--- src/rtl/fetch_buffer.sv ---
// Instruction fetch buffer: fetches aligned 32-bit words, splits them into
// halfwords and queues them for the compressed decoder, with redirect flush.
module fetch_buffer #(
  parameter int unsigned DEPTH    = 4,
  parameter logic [31:0] RESET_PC = 32'd0
) (
  input  logic        clock,
  input  logic        reset,
  output logic        mem_req,
  output logic [31:0] mem_addr,
  input  logic        mem_gnt,
  input  logic        mem_rvalid,
  input  logic [31:0] mem_rdata,
  output logic        inst_valid,
  output logic [15:0] inst,
  output logic [31:0] inst_pc,
  input  logic        inst_ready,
  input  logic        redirect_valid,
  input  logic [31:0] redirect_pc
);

  localparam int unsigned AW = $clog2(DEPTH);
  localparam int unsigned CW = AW + 1;

  typedef enum logic [1:0] {
    S_IDLE    = 2'd0,
    S_REQ     = 2'd1,
    S_WAIT    = 2'd2,
    S_DISCARD = 2'd3
  } state_e;

  state_e          state_q, state_d;
  logic [15:0]     fifo_q [DEPTH];
  logic [15:0]     fifo_d [DEPTH];
  logic [AW-1:0]   wr_ptr_q, wr_ptr_d;
  logic [AW-1:0]   rd_ptr_q, rd_ptr_d;
  logic [CW-1:0]   count_q, count_d;
  logic [31:0]     fetch_addr_q, fetch_addr_d;
  logic [31:0]     inst_pc_q, inst_pc_d;
  logic            drop_low_q, drop_low_d;

  logic            push_lo_c;
  logic            push_hi_c;
  logic            pop_c;
  logic            unused_pc_bit;

  // Halfword address bit 0 carries no information for 16-bit aligned PCs.
  assign unused_pc_bit = redirect_pc[0];

  // A response is only accepted for the live request; redirect squashes it.
  assign push_hi_c = (state_q == S_WAIT) && mem_rvalid && !redirect_valid;
  assign push_lo_c = push_hi_c && !drop_low_q;
  assign pop_c     = (count_q != '0) && inst_ready && !redirect_valid;

  // State register
  always_ff @(posedge clock or posedge reset) begin
    if (reset) begin
      state_q <= S_IDLE;
    end else begin
      state_q <= state_d;
    end
  end

  // Next-state logic; a request is only issued with two free slots
  always_comb begin
    state_d = state_q;
    unique case (state_q)
      S_IDLE: begin
        if (redirect_valid || (count_q <= CW'(DEPTH - 2))) begin
          state_d = S_REQ;
        end
      end
      S_REQ: begin
        if (mem_gnt) begin
          state_d = redirect_valid ? S_DISCARD : S_WAIT;
        end
      end
      S_WAIT: begin
        if (redirect_valid) begin
          state_d = mem_rvalid ? S_IDLE : S_DISCARD;
        end else if (mem_rvalid) begin
          state_d = S_IDLE;
        end
      end
      S_DISCARD: begin
        if (mem_rvalid) begin
          state_d = S_IDLE;
        end
      end
      default: state_d = S_IDLE;
    endcase
  end

  // FIFO, PC and fetch-address update; redirect overrides push and pop
  always_comb begin
    fifo_d       = fifo_q;
    wr_ptr_d     = wr_ptr_q;
    rd_ptr_d     = rd_ptr_q;
    count_d      = count_q;
    fetch_addr_d = fetch_addr_q;
    inst_pc_d    = inst_pc_q;
    drop_low_d   = drop_low_q;
    if (redirect_valid) begin
      wr_ptr_d     = '0;
      rd_ptr_d     = '0;
      count_d      = '0;
      fetch_addr_d = {redirect_pc[31:2], 2'b00};
      inst_pc_d    = {redirect_pc[31:1], 1'b0};
      drop_low_d   = redirect_pc[1];
    end else begin
      if (push_lo_c) begin
        fifo_d[wr_ptr_d] = mem_rdata[15:0];
        wr_ptr_d         = wr_ptr_d + AW'(1);
      end
      if (push_hi_c) begin
        fifo_d[wr_ptr_d] = mem_rdata[31:16];
        wr_ptr_d         = wr_ptr_d + AW'(1);
        drop_low_d       = 1'b0;
        fetch_addr_d     = fetch_addr_q + 32'd4;
      end
      if (pop_c) begin
        rd_ptr_d  = rd_ptr_q + AW'(1);
        inst_pc_d = inst_pc_q + 32'd2;
      end
      count_d = count_q + CW'(push_lo_c) + CW'(push_hi_c) - CW'(pop_c);
    end
  end

  // Datapath registers
  always_ff @(posedge clock or posedge reset) begin
    if (reset) begin
      fifo_q       <= '{default: '0};
      wr_ptr_q     <= '0;
      rd_ptr_q     <= '0;
      count_q      <= '0;
      fetch_addr_q <= {RESET_PC[31:2], 2'b00};
      inst_pc_q    <= {RESET_PC[31:1], 1'b0};
      drop_low_q   <= RESET_PC[1];
    end else begin
      fifo_q       <= fifo_d;
      wr_ptr_q     <= wr_ptr_d;
      rd_ptr_q     <= rd_ptr_d;
      count_q      <= count_d;
      fetch_addr_q <= fetch_addr_d;
      inst_pc_q    <= inst_pc_d;
      drop_low_q   <= drop_low_d;
    end
  end

  // Outputs decoded from registered state and FIFO storage only
  always_comb begin
    mem_req    = (state_q == S_REQ);
    mem_addr   = fetch_addr_q;
    inst_valid = (count_q != '0);
    inst       = fifo_q[rd_ptr_q];
    inst_pc    = inst_pc_q;
  end

endmodule

--- config.mk ---
export PLATFORM = asap7
export DESIGN_NAME = fetch_buffer
export DESIGN_NICKNAME = d
export VERILOG_FILES = /design/src/rtl/fetch_buffer.sv
export SDC_FILE = /design/constraint.sdc
export NUM_CORES = 1
export LEC_CHECK = 0
export BUFFER_PORTS_ARGS = -buffer_cell BUFx2_ASAP7_75t_R
export CORE_MARGIN = 1
export CORE_UTILIZATION = 35
export CORNER = TC
export CTS_BUF_LIST = BUFx16f_ASAP7_75t_R
export DETAILED_ROUTE_END_ITERATION = 8
export GPL_TIMING_DRIVEN = 1
export PLACE_DENSITY = 0.58
export SYNTH_ARGS = -nofsm -noshare
export SYNTH_HDL_FRONTEND = slang
export SYNTH_SLANG_ARGS = --single-unit
--- constraint.sdc ---
# times in ps, capacitances in fF
create_clock -name clock -period 505 [get_ports clock]
set_input_delay 25.25 -clock clock [delete_from_list [all_inputs] [get_ports clock]]
set_output_delay 25.25 -clock clock [all_outputs]
set_load 2 [all_outputs]
==> impl_metrics.env, run 1 <==
export IMPL_synth_area_per_cell_um2=0.1383
export IMPL_ys_async_sr_fraction_pct=100.0
export IMPL_period_share_pct=80.54
export IMPL_cts_sinks=135
export IMPL_start_util_pct=35.51
export IMPL_synth_cells=845
export IMPL_powerDensity_nw_per_um2=8226
export IMPL_fillCellCount=1807
export IMPL_grt_max_degree=84
export IMPL_worst_slew_pin_transition_ps=213.5
export IMPL_ys_top_cells_by_area="DFFASRHQNx1 44%, AO21x1 8.2%, XNOR2x2 5.9%, AO22x1 5.4%, INVx1 5.1%"
export IMPL_hold_viol=0
export IMPL_status="completed"
export IMPL_netlist_area_leader_share_pct=43.78
export IMPL_cp_end_kind="flip-flop"
export IMPL_instances_no_fill=1332
export IMPL_syn_area_um2=116.9
export IMPL_clockBufferDepth=2
export IMPL_final_common_cell="BUFx2"
export IMPL_synth_simple_area_share_pct=17.97
export IMPL_vias_per_cell=6.827
export IMPL_gr_usage_all_layers_pct=8.493
export IMPL_cts_inserted_buffers=17
export IMPL_root_buffer="BUFx16f"
export IMPL_pre_cts_ws_ps=103.4
export IMPL_yosysSeqAreaShare_pct=43.78
export IMPL_drtIter0Drc=175
export IMPL_finalMaxSlewViolations=0
export IMPL_timing_final_ws_setup_ps=98.29
export IMPL_cp_start_kind="flip-flop"
export IMPL_finalClockSkew_ps=5.778
export IMPL_fmax_mhz=2459
export IMPL_max_cap_violations=0
export IMPL_grt_pass1_wl_um=4401
export IMPL_wl_per_cell_um=2.147
export IMPL_die_y_um=20.27
export IMPL_core_area_um2=329.2
export IMPL_layout_common_cells="223 x BUFx2, 136 x INVx1, 135 x DFFASRHQNx1, 135 x TIEHIx1, 109 x AO21x1"
export IMPL_vias=9093
export IMPL_htree_levels=4
export IMPL_crit_required_ps=556
export IMPL_postCtsSetupBuffers=0
export IMPL_overflow=0
export IMPL_synth_comb_area_leader="compound AO/OA/AOI/OAI gates"
export IMPL_final_area_um2=147.7
export IMPL_synth_compound_area_share_pct=23.62
export IMPL_crit_type="reg -> reg"
export IMPL_io_buffers=147
export IMPL_yosysTopAreaCell="DFFASRHQNx1"
export IMPL_regArea_um2=51.18
export IMPL_arrival_ps=458
export IMPL_antenna_cells=0
export IMPL_clk_pin_slew_ps=12
export IMPL_clkLatencyLatePin_ps=61
export IMPL_vdd_drop_max_mv=3.982
export IMPL_synth_xor_area_share_pct=6.187
export IMPL_max_slew_margin_pct=33.27
export IMPL_die_area_um2=411.0
export IMPL_dieWidth_um=20.27
export IMPL_nets=1256
export IMPL_rsz0062_at_grt="no"
export IMPL_fin_crit_ps=406.7
export IMPL_whs_ps=2.665
export IMPL_multi_input_area_um2=56.06
export IMPL_place_area_um2=135.0
export IMPL_path_max_fanout=17
export IMPL_synth_flop_cell="DFFASRHQNx1"
export IMPL_ys_ff_latch=135
export IMPL_dpl_hpwl_um=1911
export IMPL_cts_tree="done"
export IMPL_setup_violations=0
export IMPL_io_pins=152
export IMPL_gp_congestion=0.5396
export IMPL_p_leak_uw=0.1033
export IMPL_rows=67
export IMPL_yosysWarnings=1
export IMPL_ys_types=32
export IMPL_drt_pass1_iterations=4
export IMPL_dp_cells=1224
export IMPL_grt_pass1_vias=8395
export IMPL_drive_gt1_share_pct=32.55
export IMPL_drc=0
export IMPL_yosys_area_share_adder_pct=0.1746
export IMPL_area_delta_synth_final_pct=26.33
export IMPL_wl_um=2860
export IMPL_tns_ps=0
export IMPL_antenna_left=0
export IMPL_hold_path_class="in -> reg"
==> logic make-up after synthesis <==
family	count (synthesis)
buffers and inverters	185
flip-flops	135
adder cells (fa/ha/maj)	1
AO/OA/AOI/OAI	248
XOR/XNOR	45
other	2
AND/OR/NAND/NOR	229
==> synthesized netlist by cell type (29+ instances only) <==
cell type / number
AND2x2: 30
AO21x1: 109
AO22x1: 48
BUFx2: 45
DFFASRHQNx1: 135
INVx1: 137
NAND2x1: 39
NOR2x1: 42
OAI21x1: 33
OR3x1: 38
OR4x1: 29
XNOR2x2: 43
==> state kept, by name, indices dropped and copies added, names as in the netlist <==
register / cells
drop_low_q: 1
count_q: 3
fifo_q: 64
wr_ptr_q: 2
mem_addr: 30
rd_ptr_q: 2
inst_pc: 31
state_q: 2
==> what timing repair did <==
item / in CTS / in global routing
resized for setup: 0 / 0
hold endpoints to repair: 71 / 0
hold buffers: 76 / 0
==> per-stage QoR <==
step	power, uW	utilization, %
CTS	1221	44.86
global route	1257	44.86
finish	1215	44.86
detailed placement	790.9	40.99
floorplan	702.3	-
global placement	789.8	40.99
==> worst paths after layout <==
kind / depth (start not counted) / to / slack (ps) / from
max in group asynchronous: 3 / mem_addr[9] / 375 / reset
hold / removal: 3 / inst_pc[4] / 3 / redirect_pc[4]
hold reg to reg: 2 / fifo_q[59] / 70 / fifo_q[59]
setup reg to reg: 5 / fifo_q[27] / 98 / state_q[1]
setup / recovery: 5 / fifo_q[27] / 98 / state_q[1]
min in group asynchronous: 2 / state_q[0] / 6 / reset
==> power by group <==
part | switching, uW | internal (uW)
clock network | 169 | 247
registers | 50.2 | 348
logic | 202 | 198
total | 421 | 793
==> final cells by class <==
class	instances	area share, %
Clock buffer	17	3.693
Clock inverter	15	1.165
Timing Repair Buffer	232	11.66
Tie cell	138	4.088
Tap cell	134	2.646
Sequential cell	135	34.66
Inverter	138	4.127
Multi-Input combinational cell	523	37.96
==> per-layer routing <==
layer	vias up	GRT usage, %	wire length, um
M1	3429	-	-
M2	5074	19.65	1119
M3	506	16.83	1383
M4	84	3.011	279
M5	0	2.018	77
M6	0	0	0
M7	-	0	0
==> worst max-delay path, stage by stage, from the launching register on <==
cell,delay (ps)
DFFASRHQNx1,79
INVx1,26
AND4x1,69
AND4x1,88
NOR2x1,90
AO21x1,40
Note: power is estimated with default switching activity, not from simulation.
==> run 2, diff against run 1 <==
--- a/config.mk
+++ b/config.mk
@@ -5,6 +5,7 @@
 export SDC_FILE = /design/constraint.sdc
 export NUM_CORES = 1
 export LEC_CHECK = 0
+export ABC_AREA = 1
 export BUFFER_PORTS_ARGS = -buffer_cell BUFx2_ASAP7_75t_R
 export CORE_MARGIN = 1
 export CORE_UTILIZATION = 35
@@ -12,7 +13,7 @@
 export CTS_BUF_LIST = BUFx16f_ASAP7_75t_R
 export DETAILED_ROUTE_END_ITERATION = 8
 export GPL_TIMING_DRIVEN = 1
-export PLACE_DENSITY = 0.58
+export PLACE_DENSITY = 0.57
 export SYNTH_ARGS = -nofsm -noshare
 export SYNTH_HDL_FRONTEND = slang
 export SYNTH_SLANG_ARGS = --single-unit
==> constraint.sdc (replaced) <==
# times in ps, capacitances in fF
create_clock -name clock -period 380 [get_ports clock]
set_input_delay 19 -clock clock [delete_from_list [all_inputs] [get_ports clock]]
set_output_delay 19 -clock clock [all_outputs]
set_load 2 [all_outputs]
==> impl_metrics.env, run 2 <==
export IMPL_seqPwrFrac_pct=29.7
export IMPL_crit_required_ps=420
export IMPL_nets=1567
export IMPL_vias_per_cell=6.524
export IMPL_swShare_pct=39.38
export IMPL_whs_ps=4.164
export IMPL_yosysWarnings=1
export IMPL_wl_per_cell_um=2.112
export IMPL_grt_pass1_vias=10150
export IMPL_fin_crit_ps=365.7
export IMPL_hold_viol=0
export IMPL_grt_m3_usage_pct=17.97
export IMPL_top_register="fifo_q"
export IMPL_cp_start_kind="flip-flop"
export IMPL_place_area_um2=160.4
export IMPL_setup_violations=0
export IMPL_cp_end_kind="flip-flop"
export IMPL_timing_final_ws_setup_ps=14.29
export IMPL_dieWidth_um=21.99
export IMPL_gr_usage_all_layers_pct=8.969
export IMPL_die_area_um2=483.6
export IMPL_final_area_um2=173.6
export IMPL_overflow=0
export IMPL_ys_types=38
export IMPL_syn_area_um2=139.9
export IMPL_p_sw_uw=786.5
export IMPL_final_common_cell="BUFx2"
export IMPL_rows=73
export IMPL_cts_resized=0
export IMPL_antenna_left=0
export IMPL_clockBufferDepth=2
export IMPL_vias=10800
export IMPL_instances_no_fill=1655
export IMPL_yosysTopAreaCell="DFFASRHQNx1"
export IMPL_fmax_mhz=2734
export IMPL_finalMaxSlewViolations=0
export IMPL_hold_path_class="in -> reg"
export IMPL_arrival_ps=406
export IMPL_worst_slew_pin_transition_ps=180.0
export IMPL_area_delta_synth_final_pct=24.12
export IMPL_p_leak_uw=0.1343
export IMPL_max_cap_violations=0
export IMPL_p_clk_share_pct=25.6
export IMPL_cts_inserted_buffers=17
export IMPL_antenna_cells=0
export IMPL_netlist_area_leader_share_pct=36.59
export IMPL_ys_top_cells_by_area="DFFASRHQNx1 37%, NAND2x1 11%, AOI21x1 8.0%, AO21x1 7.6%, AND2x2 7.5%"
export IMPL_max_slew_margin_pct=43.76
export IMPL_yosysSeqAreaShare_pct=36.59
export IMPL_ys_async_sr_fraction_pct=100.0
export IMPL_finalClockSkew_ps=6.086
export IMPL_p_comb_share_pct=44.7
export IMPL_synth_flop_cell="DFFASRHQNx1"
export IMPL_die_y_um=21.99
export IMPL_period_share_pct=96.24
export IMPL_root_buffer="BUFx16f"
export IMPL_grt_max_degree=58
export IMPL_synth_area_per_cell_um2=0.1256
export IMPL_cts_tree="done"
export IMPL_start_util_pct=35.61
export IMPL_io_buffers=147
export IMPL_drt_pass1_iterations=4
export IMPL_gp_congestion=0.5612
export IMPL_use_m4_pct=2.496
export IMPL_drc=0
export IMPL_grt_pass1_wl_um=5394
export IMPL_path_max_fanout=16
export IMPL_cts_sinks=135
export IMPL_pre_cts_ws_ps=20.65
export IMPL_drtIter0Drc=145
export IMPL_busiest_layer="M2"
export IMPL_io_pins=152
export IMPL_vdd_drop_max_mv=5.171
export IMPL_ys_ff_latch=135
export IMPL_synth_commonest_cells="168 x NAND2x1, 159 x INVx1, 135 x DFFASRHQNx1"
export IMPL_synth_cells=1114
export IMPL_tns_ps=0
export IMPL_powerDensity_nw_per_um2=11500
export IMPL_dpl_hpwl_um=2485
export IMPL_wl_um=3495
export IMPL_clkLatencyLatePin_ps=61
export IMPL_htree_levels=4
export IMPL_layout_common_cells="239 x BUFx2, 167 x NAND2x1, 158 x INVx1"
export IMPL_drive_gt1_share_pct=34.72
export IMPL_clk_pin_slew_ps=12
export IMPL_yosysMostFrequentCell="NAND2x1"
export IMPL_status="completed"
export IMPL_largest_register_ffs=64
export IMPL_use_m2_pct=20.85
export IMPL_core_area_um2=392.7
export IMPL_dp_cells=1529
export IMPL_crit_type="reg -> reg"
export IMPL_p_int_uw=1211
-- run 2: layer usage --
metal  up-vias  wire (um)
M7           -          0
M6           0          0
M5           0        113
M4         130        268
M3         504       1708
M2        6015       1403
M1        4149          -
-- run 2: path summary, 6_finish.rpt --
path | startpoint | endpoint | slack (ps) | cells after the start
setup / recovery | state_q[1] | fifo_q[27] | 14 | 12
hold / removal | redirect_pc[1] | drop_low_q | 4 | 3
setup reg to reg | state_q[1] | fifo_q[27] | 14 | 12
hold reg to reg | mem_addr[11] | mem_addr[11] | 62 | 1
max in group asynchronous | reset | mem_addr[12] | 230 | 5
min in group asynchronous | reset | inst_pc[3] | 8 | 4
-- run 2: worst max-delay path, stage by stage, from the launching register on --
cell,delay (ps)
DFFASRHQNx1,72
INVx4,15
NAND2x2,17
NOR2x2,16
NAND2x2,18
BUFx3,28
OAI21x1,17
AOI21x1,30
INVx2,21
NOR2x2,52
AOI21x1,19
BUFx2,24
NAND2x1,9
-- run 2: kinds of logic after synthesis --
logic type,after synthesis,synth area share [%]
and+or+nand+nor,460,31.32
AOI/OAI and AO/OA,294,22.22
buffers and inverters,207,7.933
DFF,135,36.59
xor gates and xnor gates,15,1.720
other,2,0.06255
adders and majority gates,1,0.1459
-- run 2: power groups by stage --
| stage | clock network, uW | logic [uW] | registers [uW] |
|---|---|---|---|
| after floorplan | 0 | 685 | 586 |
| after global placement | 0 | 875 | 598 |
| after detailed placement | 0 | 879 | 599 |
| after CTS | 520 | 898 | 593 |
| after global routing | 534 | 943 | 602 |
| final | 512 | 893 | 593 |
-- run 2: metrics by stage --
| stage | power, uW | util [%] |
|---|---|---|
| floorplan | 1271 | - |
| global placement | 1473 | 40.83 |
| detailed placement | 1477 | 40.83 |
| CTS | 2011 | 44.16 |
| global route | 2079 | 44.20 |
| finish | 1997 | 44.20 |
-- run 2: cell type report --
cell class	instances	area [um^2]
clock inverter	15	0.9040
tap	146	4.257
clock buffer	17	5.453
inverter	163	7.407
tie	138	6.036
timing repair buffer	271	20.75
multi-input combinational	770	77.62
sequential	135	51.18
fill	2066	219.1
-- run 2: what timing repair did --
action                                  in CTS  in global routing
setup buffers                                0                  2
endpoints found under the hold margin      145                  0
endpoints found under the setup margin       0                  5
hold buffers                                92                  0
==> run 3, diff against run 2 <==
--- a/config.mk
+++ b/config.mk
@@ -13,7 +13,7 @@
 export CTS_BUF_LIST = BUFx16f_ASAP7_75t_R
 export DETAILED_ROUTE_END_ITERATION = 8
 export GPL_TIMING_DRIVEN = 1
-export PLACE_DENSITY = 0.57
+export PLACE_DENSITY = 0.65
 export SYNTH_ARGS = -nofsm -noshare
 export SYNTH_HDL_FRONTEND = slang
 export SYNTH_SLANG_ARGS = --single-unit
==> impl_metrics.env, run 3 (same netlist as run 2, synthesis figures left out) <==
export IMPL_status="completed"
export IMPL_cp_depth=13
export IMPL_antenna_left=0
export IMPL_vias_per_cell=6.588
export IMPL_cp_end_kind="flip-flop"
export IMPL_hold_path_class="in -> reg"
export IMPL_timing_rr_start="state_q[1]"
export IMPL_pre_cts_ws_ps=13.29
export IMPL_root_buffer="BUFx16f"
export IMPL_crit_path_max_incr_delay_ps=74
export IMPL_instances_no_fill=1659
export IMPL_power_uw=2038
export IMPL_drt_pass1_iterations=4
export IMPL_wl_m2_um=1256
export IMPL_final_common_cell="BUFx2"
export IMPL_cp_start_kind="flip-flop"
export IMPL_fin_crit_ps=363.0
export IMPL_critPathTopFamily="simple AND/OR/NAND/NOR gates"
export IMPL_setup_violations=0
export IMPL_start_util_pct=35.61
export IMPL_gp_congestion=0.5642
export IMPL_dp_cells=1525
export IMPL_cts_inserted_buffers=17
export IMPL_routed_wl_m3_um=1714
export IMPL_path_max_fanout=5
export IMPL_clockBufferDepth=2
export IMPL_area_delta_synth_final_pct=24.87
export IMPL_fmax_mhz=2755
export IMPL_dieWidth_um=21.99
export IMPL_timing_critical_path_from="state_q[1]"
export IMPL_finalMaxSlewViolations=0
export IMPL_p_leak_uw=0.1349
export IMPL_overflow=0
export IMPL_crit_end="count_q[2]"
export IMPL_use_m2_pct=19.54
export IMPL_rrSetupSlack_ps=17
export IMPL_wl_um=3433
export IMPL_drive_gt1_share_pct=34.90
export IMPL_crit_type="reg -> reg"
export IMPL_vdd_drop_max_mv=4.753
export IMPL_max_slew_margin_pct=42.10
export IMPL_io_pins=152
export IMPL_core_area_um2=392.7
export IMPL_die_area_um2=483.6
export IMPL_period_share_pct=95.52
export IMPL_clkLatencyLatePin_ps=66
export IMPL_busiest_layer="M2"
export IMPL_largest_register_ffs=64
export IMPL_gr_usage_all_layers_pct=8.674
export IMPL_r2r_end="count_q[2]"
export IMPL_rows=73
export IMPL_drtIter0Drc=131
export IMPL_die_y_um=21.99
export IMPL_arrival_ps=408
export IMPL_cp_slowest_cell="DFFASRHQNx1"
export IMPL_nets=1571
export IMPL_antenna_cells=0
export IMPL_crit_required_ps=425
export IMPL_grt_pass1_wl_um=5282
export IMPL_io_buffers=147
export IMPL_max_cap_violations=0
export IMPL_dpl_hpwl_um=2433
export IMPL_top_register="fifo_q"
export IMPL_worst_slew_pin_transition_ps=185.3
export IMPL_use_m4_pct=2.343
export IMPL_cts_tree="done"
export IMPL_timing_final_ws_setup_ps=17.04
export IMPL_drc=0
export IMPL_whs_ps=1.082
export IMPL_cts_sinks=135
export IMPL_grt_pass1_vias=10160
export IMPL_hold_viol=0
export IMPL_finalClockSkew_ps=11.37
export IMPL_clk_pin_slew_ps=12
export IMPL_rsz0062_at_grt="no"
export IMPL_layout_common_cells="244 x BUFx2, 167 x NAND2x1, 158 x INVx1"
export IMPL_tns_ps=0
export IMPL_path_buf_inv=1
export IMPL_grt_max_degree=55
export IMPL_wl_m4_um=329
export IMPL_r2r_cells=13
export IMPL_vias=10930
export IMPL_cts_resized=0
export IMPL_powerDensity_nw_per_um2=11670
export IMPL_wl_per_cell_um=2.069
export IMPL_path_cells="INVx4 -> NAND2x2 -> NOR2x2 -> NAND2x2 -> NOR2x2 -> XNOR2x2 -> NOR2x1 -> NOR3x1 -> NOR2x1 -> FAx1 -> NAND2x1 -> AND2x2 -> OA21x2"
export IMPL_htree_levels=4
export IMPL_grt_m3_usage_pct=17.78
## run 3: changes by cell type in the layout (fill, tap and decap cells not counted)
cell / before / now
BUFx6f: 9 / 5
BUFx2: 239 / 244
INVx5: 0 / 4
INVx2: 15 / 2
INVx3: 0 / 1
CKINVDCx5p33: 0 / 2
BUFx3: 23 / 26
INVx6: 1 / 5
INVx4: 3 / 5
## run 3: how the worst min path moves through the flow
| stage | start | to | slack (ps) | depth (start not counted) |
|---|---|---|---|---|
| after global placement | reset | inst_pc[1] | 42 | 2 |
| after floorplan | mem_rdata[16] | fifo_q[0] | 24 | 2 |
| after CTS | redirect_pc[17] | mem_addr[17] | 0.3 | 4 |
| after detailed placement | reset | inst_pc[2] | 41 | 2 |
| after global routing | mem_rdata[17] | fifo_q[1] | 2 | 4 |
| final | mem_rdata[20] | fifo_q[4] | 1 | 4 |
## run 3: through the flow
step	area (um^2)	utilization [%]
detailed placement	159.7	40.67
global placement	159.7	40.67
global route	174.7	44.47
floorplan	146.0	-
finish	174.7	44.47
CTS	174.2	44.34
## run 3: repair_timing
item / in CTS / in global routing
setup buffers: 0 / 5
endpoints found under the hold margin: 137 / 0
hold buffers: 97 / 0
endpoints found under the setup margin: 0 / 5
## run 3: final cells by class
class                           count  area [um^2]
Clock buffer                       17        5.453
Clock inverter                     15        1.910
Fill cell                        1973        218.1
Inverter                          163        7.407
Multi-Input combinational cell    770        77.62
Sequential cell                   135        51.18
Tap cell                          146        4.257
Tie cell                          138        6.036
Timing Repair Buffer              275        20.79
## run 3: worst min-delay path: stages
cell and delay (ps):
BUFx2 15, BUFx2 25, AOI21x1 13, NAND2x1 7
## run 3: routing by layer
metal	share of wire (%)	vias to the layer above
M1	-	4157
M2	37	5993
M3	50	650
M4	9.6	129
M5	3.9	0
M6	0	0
M7	0	-
## run 3: power by group
part	internal (uW)	leakage (uW)	switching, uW	total (uW)
logic	399	0.103	494	893
clock network	328	0.0105	225	553
registers	496	0.0218	95.5	592
